**src/rtl/hex_scan4.sv**
```systemverilog
// hex_scan4: time-multiplexed scan driver for a bank of common-select 7-segment digits.
// Cycles through DIGITS nibbles of a shadowed value, one SCAN_DIV-cycle slot per digit,
// with BLANK_CYCLES of all-off at the start of each slot. New values are held pending and
// only swapped into the displayed register at a frame boundary.
// Optional feature macro: HEX_SCAN_LZ_BLANK_EN (leading-zero suppression).
module hex_scan4 #(
  parameter int DIGITS       = 4,
  parameter int SCAN_DIV     = 50000,
  parameter int BLANK_CYCLES = 500
) (
  input  logic                clk,
  input  logic                rst,
  input  logic                load,
  input  logic [4*DIGITS-1:0] value,
  output logic [3:0]          digit,
  output logic [DIGITS-1:0]   an,
  output logic                blank,
  output logic                frame_start
);

  localparam int CW = (SCAN_DIV > 1) ? $clog2(SCAN_DIV) : 1;
  localparam int IW = $clog2(DIGITS);
  localparam int VW = 4 * DIGITS;

  logic [CW-1:0] cnt_q, cnt_d;
  logic [IW-1:0] idx_q, idx_d;
  logic [VW-1:0] act_q, act_d;
  logic [VW-1:0] pend_q, pend_d;
  logic          pflag_q, pflag_d;
  // Low for one cycle after reset so the first post-reset cycle presents cnt=0, idx=0.
  logic          run_q, run_d;
  logic          slot_wrap, frame_end;

  logic [3:0]        digit_d;
  logic [DIGITS-1:0] an_d;
  logic              blank_d;
  logic              frame_start_d;

  // Next-state: slot counter, digit index, shadow register transfer and pending capture.
  always_comb begin
    cnt_d     = cnt_q;
    idx_d     = idx_q;
    act_d     = act_q;
    pend_d    = pend_q;
    pflag_d   = pflag_q;
    run_d     = 1'b1;
    slot_wrap = run_q && (cnt_q == CW'(SCAN_DIV - 1));
    frame_end = slot_wrap && (idx_q == IW'(DIGITS - 1));
    if (run_q) begin
      if (slot_wrap) begin
        cnt_d = '0;
        idx_d = frame_end ? '0 : idx_q + IW'(1);
      end else begin
        cnt_d = cnt_q + CW'(1);
      end
    end
    // Boundary transfer uses the pending contents from before this edge.
    if (frame_end && pflag_q) begin
      act_d   = pend_q;
      pflag_d = 1'b0;
    end
    if (load) begin
      pend_d  = value;
      pflag_d = 1'b1;
    end
  end

  // Output next-state, derived from the next state so outputs line up with the state regs.
  always_comb begin
`ifdef HEX_SCAN_LZ_BLANK_EN
    int msd;
`endif
    digit_d       = act_d[{idx_d, 2'b00} +: 4];
    an_d          = '0;
    frame_start_d = (cnt_d == '0) && (idx_d == '0);
    if (int'(cnt_d) >= BLANK_CYCLES) begin
      an_d[idx_d] = 1'b1;
    end
`ifdef HEX_SCAN_LZ_BLANK_EN
    // Highest nonzero digit; digit 0 always counts as significant.
    msd = 0;
    for (int k = 1; k < DIGITS; k++) begin
      if (act_d[4*k +: 4] != 4'h0) msd = k;
    end
    if (int'(idx_d) > msd) begin
      an_d = '0;
    end
`endif
    blank_d = (an_d == '0);
  end

  // State and registered outputs; synchronous reset dominates load.
  always_ff @(posedge clk) begin
    if (rst) begin
      cnt_q       <= '0;
      idx_q       <= '0;
      act_q       <= '0;
      pend_q      <= '0;
      pflag_q     <= 1'b0;
      run_q       <= 1'b0;
      digit       <= 4'h0;
      an          <= '0;
      blank       <= 1'b1;
      frame_start <= 1'b0;
    end else begin
      cnt_q       <= cnt_d;
      idx_q       <= idx_d;
      act_q       <= act_d;
      pend_q      <= pend_d;
      pflag_q     <= pflag_d;
      run_q       <= run_d;
      digit       <= digit_d;
      an          <= an_d;
      blank       <= blank_d;
      frame_start <= frame_start_d;
    end
  end

endmodule
```
**config.mk**
```make
export PLATFORM = ihp-sg13g2
export DESIGN_NAME = hex_scan4
export DESIGN_NICKNAME = d
export VERILOG_FILES = /design/src/rtl/hex_scan4.sv
export SDC_FILE = /design/constraint.sdc
export NUM_CORES = 1
export LEC_CHECK = 0
export BUFFER_PORTS_ARGS = -buffer_cell sg13g2_buf_2
export CAP_MARGIN = 20
export CORE_MARGIN = 20
export CORE_UTILIZATION = 59
export CTS_BUF_LIST = sg13g2_buf_8 sg13g2_buf_16
export CTS_CLUSTER_SIZE = 7
export DETAILED_ROUTE_END_ITERATION = 12
export GPL_TIMING_DRIVEN = 0
export PLACE_DENSITY_LB_ADDON = 0.25
export SLEW_MARGIN = 20
export SYNTH_ARGS = -nofsm -noshare
export SYNTH_HDL_FRONTEND = slang
export SYNTH_SLANG_ARGS = --single-unit
```
**constraint.sdc**
```tcl
create_clock -name clk -period 1.9 [get_ports clk]
set_input_delay 0.095 -clock clk [delete_from_list [all_inputs] [get_ports clk]]
set_output_delay 0.095 -clock clk [all_outputs]
set_load 0.02 [all_outputs]
```
**Word level (Yosys, flattened, before mapping)**

Index checks and enable logic that the tools add are counted.

- Add/subtract/negate cells: 2
- Multipliers: 0
- Divide/modulo/power cells: 0
- $lt $le $gt $ge: 3
- Eq/ne operators: 2
- Shift-type cells: 1
- Muxes and demuxes: 12
- Bitwise operators: 0
- Reduce and logical (&&, ||, !) cells: 9

Operator list:

| operator | number |
|---|---|
| 16-bit 2-to-1 mux | 3 |
| 16-bit by 1-bit adder with 16-bit output, second input constant | 1 |
| 16-bit equality test, second input constant | 1 |
| 16-bit by 9-bit greater-or-equal comparator with 1-bit output, second input constant | 1 |
| 16-bit logical NOT | 1 |
| 16-bit by 5-bit indexed part select with 4-bit output | 1 |
| 2-bit 2-to-1 mux | 3 |
| 1-bit logical AND | 5 |
| 4-bit logical NOT | 1 |
| 1-bit 2-to-1 mux | 4 |
| 4-bit 2-to-1 mux | 1 |
| 2-bit by 3-bit < comparator with 1-bit output, second input constant | 1 |
| 2-bit by 1-bit adder with 2-bit output, second input constant | 1 |
| 1-bit demux with 2-bit select | 1 |
| 2-bit equality test, second input constant | 1 |
| 2-bit by 1-bit greater-or-equal comparator with 1-bit output, second input constant | 1 |
| 2-bit logical NOT | 1 |
| 2-bit nonzero test | 1 |

- Bits in registers: 62
- Bits in latches: 0
- Bits in writable memories: 0
- Memory bits (read-only): 0
- Input port bits: 19
- Output and inout bits: 10
- Memories kept: 0

**Logic depth before layout (Yosys ltp)**

Gate-level depths: netlist of run 1.

- Depth in word-level cells: 12
- Depth in mapped cells: 9
- Depth with buffers taken out: 6

**Worst setup path after synthesis of run 1**

Ideal clock, no wire load.

- Path type: register to register
- Start point: reg run_q
- End point: reg digit[0]
- Data arrival time: 1.396 ns
- Required time: 1.773 ns
- Slack: 0.377 ns
- Cell stages (with the launch flop): 9
- Buffers on the path: 2
- Path through: dfrbpq_1 nand4_1 or2_1 buf_4 nor4_2 buf_8 mux2_1 a221oi_1 a21oi_1

- Cells in the longest elaborated chain, start to end: 6
- Elaborated cells on any way between the ends: 8
- Classes of those cells: shift: 1; mux: 4; reduce/logical: 3

Ends and longest elaborated chain:

| item | line | source |
|---|---|---|
| start, declared | 31 | `logic run_q, run_d;` |
| start signal, assigned | 111 | `run_q <= run_d;` |
| 1-bit logical AND | 47 | `slot_wrap = run_q && (cnt_q == CW'(SCAN_DIV - 1));` |
| 1-bit logical AND | 48 | `frame_end = slot_wrap && (idx_q == IW'(DIGITS - 1));` |
| 2-bit 2-to-1 mux | 52 | `idx_d = frame_end ? '0 : idx_q + IW'(1);` |
| 2-bit 2-to-1 mux | 50 | `if (slot_wrap) begin` |
| 2-bit 2-to-1 mux | 49 | `if (run_q) begin` |
| 16-bit by 5-bit indexed part select with 4-bit output (*) | 73 | `digit_d = act_d[{idx_d, 2'b00} +: 4];` |
| end signal, assigned | 112 | `digit <= digit_d;` |
| end, declared | 15 | `output logic [3:0] digit,` |

Every way passes the cells marked *; elsewhere a longest branch is shown, timed or not.
A chain may end at the register's enable or synchronous reset.

**Final worst setup path of run 1**

- Start point: reg cnt_q[0]
- End point: reg pflag_q

- Cells in the longest elaborated chain, start to end: 5

Ends and longest elaborated chain:

| item | line | source |
|---|---|---|
| start, declared | 25 | `logic [CW-1:0] cnt_q, cnt_d;` |
| start signal, assigned | 106 | `cnt_q <= cnt_d;` |
| 16-bit equality test | 47 |  |
| 1-bit logical AND | 47 |  |
| 1-bit logical AND | 48 |  |
| 1-bit logical AND | 58 | `if (frame_end && pflag_q) begin` |
| 2-bit nonzero test (no source line) | - |  |
| end signal, assigned | 110 | `pflag_q <= pflag_d;` |
| end, declared | 29 | `logic pflag_q, pflag_d;` |

Every way passes these cells.

==> results of run 1 <==
[through the flow]
step | instance area [um2] | setup slack (ns) | setup TNS [ns] | power, mW
after detailed placement | 6640 | -0.312 | -1.71 | 1.91
final | 7660 | 0.0803 | 0 | 3.63
after global routing | 7660 | -0.00685 | -0.00685 | 3.70
after floorplan | 6280 | 0.377 | 0 | 1.87
after CTS | 7650 | 0.0645 | 0 | 3.64
after global placement | 6520 | 0.197 | 0 | 1.90
[area by class of cell]
type / instances / area, um2
Fill cell: 349 / 1680
Buffer: 21 / 261
Clock inverter: 2 / 10.9
Clock buffer: 17 / 749
Timing Repair Buffer: 62 / 628
Sequential cell: 62 / 3040
Inverter: 6 / 36.3
Multi-Input combinational cell: 246 / 2490
Tie cell: 62 / 450
[power by group]
part / total [mW] / switching [mW] / internal (mW)
logic: 0.110 / 0.0598 / 0.0503
clock network: 1.71 / 0.454 / 1.26
registers: 1.81 / 0.0139 / 1.79
total: 3.63 / 0.528 / 3.10
[registers in the layout, indices dropped and copies added (netlist names)]
name,cells
pflag_q,1
run_q,1
idx_q,2
cnt_q,16
frame_start,1
an,4
blank,1
act_q,16
digit,4
pend_q,16
[layer usage]
metal   up-vias  GRT usage  wire [um]
Metal4        6   0.000240        547
Metal5        -          0         51
Metal3       81      0.123       4710
Metal1     1412          -          -
Metal2     1184      0.205       5750
[logic make-up after synthesis]
| kind of cell | count (synthesis) | synth area share |
|---|---|---|
| other | 1 | 0.00124 |
| and+or+nand+nor | 161 | 0.239 |
| DFF | 62 | 0.521 |
| AOI/OAI and AO/OA | 57 | 0.104 |
| muxes | 13 | 0.0473 |
| buffers and inverters | 27 | 0.0510 |
| xor gates and xnor gates | 15 | 0.0373 |
[timing repair]
action                                  4_1_cts  5_1_grt
pin swaps                                     2        2
endpoints found under the hold margin        14        0
endpoints found under the setup margin       15        1
setup buffers                                 2        2
gates resized for setup                       1        0
hold buffers                                 14        0
[cell usage in the layout, fill, tap and decap left out, drive strengths merged]
cell / n
buf: 86
nand2: 68
dfrbpq: 62
tiehi: 62
a21oi: 44
nor2: 28
nand2b: 17
dlygate4sd3: 14
nor3: 12
mux2: 11
nand3: 10
xor2: 8
inv: 8
and2: 7
xnor2: 7
nand4: 6
o21ai: 5
a221oi: 4
nor4: 4
or2: 3
a21o: 3
or4: 2
and4: 2
mux4: 2
a22oi: 1
nor2b: 1
nand3b: 1
[final timing paths]
check / start / slack [ns] / endpoint
min reg2reg: pend_q[14] / 0.30 / act_q[14]
min: value[11] / 0.02 / pend_q[11]
max: cnt_q[0] / 0.08 / pflag_q
max reg2reg: cnt_q[0] / 0.08 / pflag_q
[worst reg2reg max path, stage by stage, from the launching register on]
cell      delay (ns)
dfrbpq_1        0.22
nand4_1         0.17
or2_1           0.14
buf_4           0.09
nor4_2          0.17
buf_8           0.13
buf_2           0.14
buf_8           0.11
buf_1           0.16
nand3_1         0.13
buf_1           0.10
a21oi_1         0.09
nor2_1          0.05
==> results.sh, run 1 <==
export IMPL_clock_sinks=62
export IMPL_total_leakage_power_nw=164
export IMPL_post_place_cells=441
export IMPL_drtIter0Drc=234
export IMPL_required_ns=2.07
export IMPL_ys_seq_area_frac=0.521
export IMPL_cp_start_kind="flip-flop"
export IMPL_worst_endpoint_arrival_ns=1.99
export IMPL_synth_main_ff_cell="dfrbpq_1"
export IMPL_violations="max-fanout violations"
export IMPL_whs_path_depth=3
export IMPL_cts_tree="done"
export IMPL_synth_top_area_frac=0.521
export IMPL_final_nets=497
export IMPL_grt_pass1_wl_um=17300
export IMPL_htree_levels=4
export IMPL_period_share=0.958
export IMPL_cts_root_buf="buf_8"
export IMPL_dr_pass1_iters=4
export IMPL_path_cells="nand4_1 > or2_1 > buf_4 > nor4_2 > buf_8 > buf_2 > buf_8 > buf_1 > nand3_1 > buf_1 > a21oi_1 > nor2_1"
export IMPL_clockBufferDepth=2
export IMPL_path_class="reg2reg"
export IMPL_slew_viol_final=0
export IMPL_avgRoutedWirePerCell_um=23.1
export IMPL_drive_gt1_frac=0.167
export IMPL_clkTransAtPathRegs_ns=0.03
export IMPL_ioPinCount=29
export IMPL_rr_worst_depth=12
export IMPL_synthMostInstantiatedCell="dfrbpq_1"
export IMPL_synth_common_cells="62 x dfrbpq_1, 58 x nand2_1, 34 x a21oi_1"
export IMPL_cp_slowest_cell="dfrbpq_1"
export IMPL_max_slew_worst_pin_slew_ns=0.336
export IMPL_endpoint_kind="flip-flop"
export IMPL_nWellTaps=0
export IMPL_min_period_ns=1.82
export IMPL_rsz0062_at_grt="yes"
export IMPL_yosysWarnings=1
export IMPL_port_buffers=27
export IMPL_grt_use_total=0.0797
export IMPL_max_freq_ghz=0.550
export IMPL_antenna_found_initial=0
export IMPL_fin_util=0.820
export IMPL_cap_violations=0
export IMPL_gp_congestion=0.506
export IMPL_hold_class="in2reg"
export IMPL_synth_top_cell_by_area="dfrbpq_1"
export IMPL_crit_fanout=8
export IMPL_dieArea_um2=19400
export IMPL_fp_dieH_um=139
export IMPL_syn_area_um2=5830
export IMPL_cpLargestDelayFamily="buffers and inverters"
export IMPL_synth_cell_types=34
export IMPL_synth_area_leaders="dfrbpq_1 52%, nand2_1 7.2%, a21oi_1 5.3%, nor2_1 3.5%, mux2_1 3.4%"
export IMPL_synthCells=336
export IMPL_worstSkewPairLatency_ns=0.29
export IMPL_fanout_violations=1
export IMPL_powerDensity_nw_per_um2=474
export IMPL_postRouteAntennaNets=0
export IMPL_final_cells=478
export IMPL_grt_overflow=0
export IMPL_crit_buf_inv=6
export IMPL_dpl_hpwl_um=8080
export IMPL_drt_total_wl_um=11100
export IMPL_antenna_cells=0
export IMPL_num_vias=2683
export IMPL_syn_avg_cell_area_um2=17.4
export IMPL_initial_core_util=0.624
export IMPL_finalHoldViolCount=0
export IMPL_grt_pass1_vias=2759
export IMPL_slew_headroom=0.866
export IMPL_cts_made_buffers=17
export IMPL_core_area_um2=9340
export IMPL_cpPeakStageDelay_ns=0.22
export IMPL_crit_cells=12
export IMPL_peakVddDrop_uv=3320
export IMPL_die_w_um=139
export IMPL_area_delta_synth_final_pct=31.4
export IMPL_grt_start_max_net_pins=17
export IMPL_route_detailed_drc=0
export IMPL_holdWs_ns=0.0231
export IMPL_vias_per_cell=5.61
export IMPL_synth_seq_cells=62
export IMPL_clock_skew_ns=0.00427
export IMPL_setup_violations=0
export IMPL_num_rows=25
export IMPL_status="complete, but fails checks"
Power figures use the tool's default switching activity.
==> run 2, diff against run 1 <==
ABC_AREA = 1   (was unset)
CAP_MARGIN = unset   (was 20)
CORE_UTILIZATION = 58   (was 59)
SKIP_LAST_GASP = 1   (was unset)
==> results.sh, run 2 <==
export IMPL_peakVddDrop_uv=3710
export IMPL_finalHoldViolCount=0
export IMPL_holdWs_ns=0.0145
export IMPL_final_nets=476
export IMPL_drive_gt1_frac=0.133
export IMPL_htree_levels=4
export IMPL_grt_overflow=0
export IMPL_slew_headroom=0.906
export IMPL_powerDensity_nw_per_um2=522
export IMPL_cap_violations=0
export IMPL_initial_core_util=0.611
export IMPL_num_rows=24
export IMPL_place_area_um2=6020
export IMPL_cts_tree="done"
export IMPL_cp_start_kind="flip-flop"
export IMPL_port_buffers=27
export IMPL_synth_cell_types=22
export IMPL_final_cells=457
export IMPL_synth_main_ff_cell="dfrbpq_1"
export IMPL_worstSkewPairLatency_ns=0.29
export IMPL_grt_use_total=0.0738
export IMPL_final_cell_mix="62 x dfrbpq_1, 62 x tiehi, 45 x inv_1"
export IMPL_gp_congestion=0.502
export IMPL_vias_per_cell=5.31
export IMPL_status="complete, but fails checks"
export IMPL_fillerInstances=312
export IMPL_syn_avg_cell_area_um2=16.0
export IMPL_clkTransAtPathRegs_ns=0.03
export IMPL_num_vias=2426
export IMPL_drtIter0Drc=132
export IMPL_area_delta_synth_final_pct=31.8
export IMPL_synth_top_area_frac=0.579
export IMPL_route_detailed_drc=0
export IMPL_dieArea_um2=18200
export IMPL_dpl_hpwl_um=6560
export IMPL_cts_root_buf="buf_8"
export IMPL_required_ns=2.05
export IMPL_nWellTaps=0
export IMPL_post_place_cells=427
export IMPL_synth_top_cell_by_area="dfrbpq_1"
export IMPL_max_slew_worst_pin_slew_ns=0.236
export IMPL_syn_area_um2=5240
export IMPL_ys_seq_area_frac=0.579
export IMPL_synth_area_leaders="dfrbpq_1 58%, o21ai_1 5.7%, nand2_1 5.7%, nor2_1 5.0%, inv_1 4.5%"
export IMPL_final_area_um2=6910
export IMPL_fin_util=0.806
export IMPL_postRouteAntennaNets=0
export IMPL_grt_pass1_vias=2349
export IMPL_synth_seq_cells=62
export IMPL_hold_class="in2reg"
export IMPL_max_freq_ghz=0.560
export IMPL_dpl_worst_slack_ns=-0.0654
export IMPL_crit_fanout=8
export IMPL_setup_slack_ns=0.114
export IMPL_yosysWarnings=1
export IMPL_grt_start_max_net_pins=17
export IMPL_period_share=0.940
export IMPL_dr_pass1_iters=4
export IMPL_antenna_found_initial=0
export IMPL_clock_skew_ns=0.00544
export IMPL_drt_total_wl_um=9130
export IMPL_setup_tns_ns=0
export IMPL_clock_sinks=62
export IMPL_antenna_cells=0
export IMPL_avgRoutedWirePerCell_um=20.0
export IMPL_min_period_ns=1.79
export IMPL_total_leakage_power_nw=159
export IMPL_clockBufferDepth=2
export IMPL_fp_dieH_um=135
export IMPL_ioPinCount=29
export IMPL_fanout_violations=1
export IMPL_violations="max-fanout violations"
export IMPL_slew_viol_final=0
export IMPL_core_area_um2=8580
export IMPL_grt_pass1_wl_um=14500
export IMPL_synthMostInstantiatedCell="dfrbpq_1"
export IMPL_setup_violations=0
export IMPL_die_w_um=135
export IMPL_path_class="reg2reg"
export IMPL_cts_made_buffers=17
export IMPL_top_regs="act_q (16), cnt_q (16), pend_q (16)"
export IMPL_synth_common_cells="62 x dfrbpq_1, 43 x inv_1, 41 x nand2_1"
export IMPL_rsz0062_at_grt="yes"
export IMPL_total_power_mw=3.61
export IMPL_endpoint_kind="flip-flop"
export IMPL_synthCells=327
export IMPL_worst_endpoint_arrival_ns=1.93
[run 2: worst max-delay path, stage by stage (launching register included)]
cell and delay, ns:
dfrbpq_1 0.19, inv_1 0.11, nand4_1 0.16, nor4_2 0.13
nand2_2 0.10, nor2b_2 0.10, nand3_1 0.08, buf_1 0.12
buf_1 0.12, buf_2 0.14, o21ai_1 0.16, a22oi_1 0.12
a21oi_1 0.11
[run 2: what timing repair did]
action	CTS	global route
gates cloned	0	0
setup endpoints to repair	10	12
pin swaps	2	6
setup buffers	4	5
hold endpoints to repair	2	0
hold buffers	2	0
resized for setup	1	6
[run 2: report_power, final]
group | internal (mW) | switching (mW)
Sequential | 1.80 | 0.00555
Combinational | 0.0323 | 0.0645
Clock | 1.26 | 0.450
Total | 3.09 | 0.520
[run 2: per-layer routing]
metal   track usage  vias up  wire (um)
Metal4     0.000525        3        404
Metal2        0.202     1058       5010
Metal3        0.105       70       3690
Metal1            -     1295          -
Metal5            0        -         19
[run 2: area by class of cell]
type	instances	area (um2)	area share
Clock inverter	2	10.9	0.00158
Sequential cell	62	3040	0.439
Inverter	44	241	0.0349
Clock buffer	17	749	0.108
Tie cell	62	450	0.0651
Timing Repair Buffer	50	441	0.0638
Multi-Input combinational cell	207	1890	0.273
Buffer	13	94.3	0.0137
[run 2: cell families (layout without fill, tap and decap cells)]
group | Yosys count | count (layout) | synth area share
AOI/OAI and AO/OA | 64 | 64 | 0.113
buffers and inverters | 57 | 126 | 0.0640
and+or+nand+nor | 133 | 133 | 0.214
other | 1 | 62 | 0.00138
DFF | 62 | 62 | 0.579
xor gates and xnor gates | 10 | 10 | 0.0277
[run 2: worst paths after layout]
check / from / to / slack, ns / cells past startpoint
max: cnt_q[11] / digit[1] / 0.11 / 12
min: value[7] / pend_q[7] / 0.01 / 3
max reg2reg: cnt_q[11] / digit[1] / 0.11 / 12
min reg2reg: pend_q[0] / pend_q[0] / 0.30 / 2
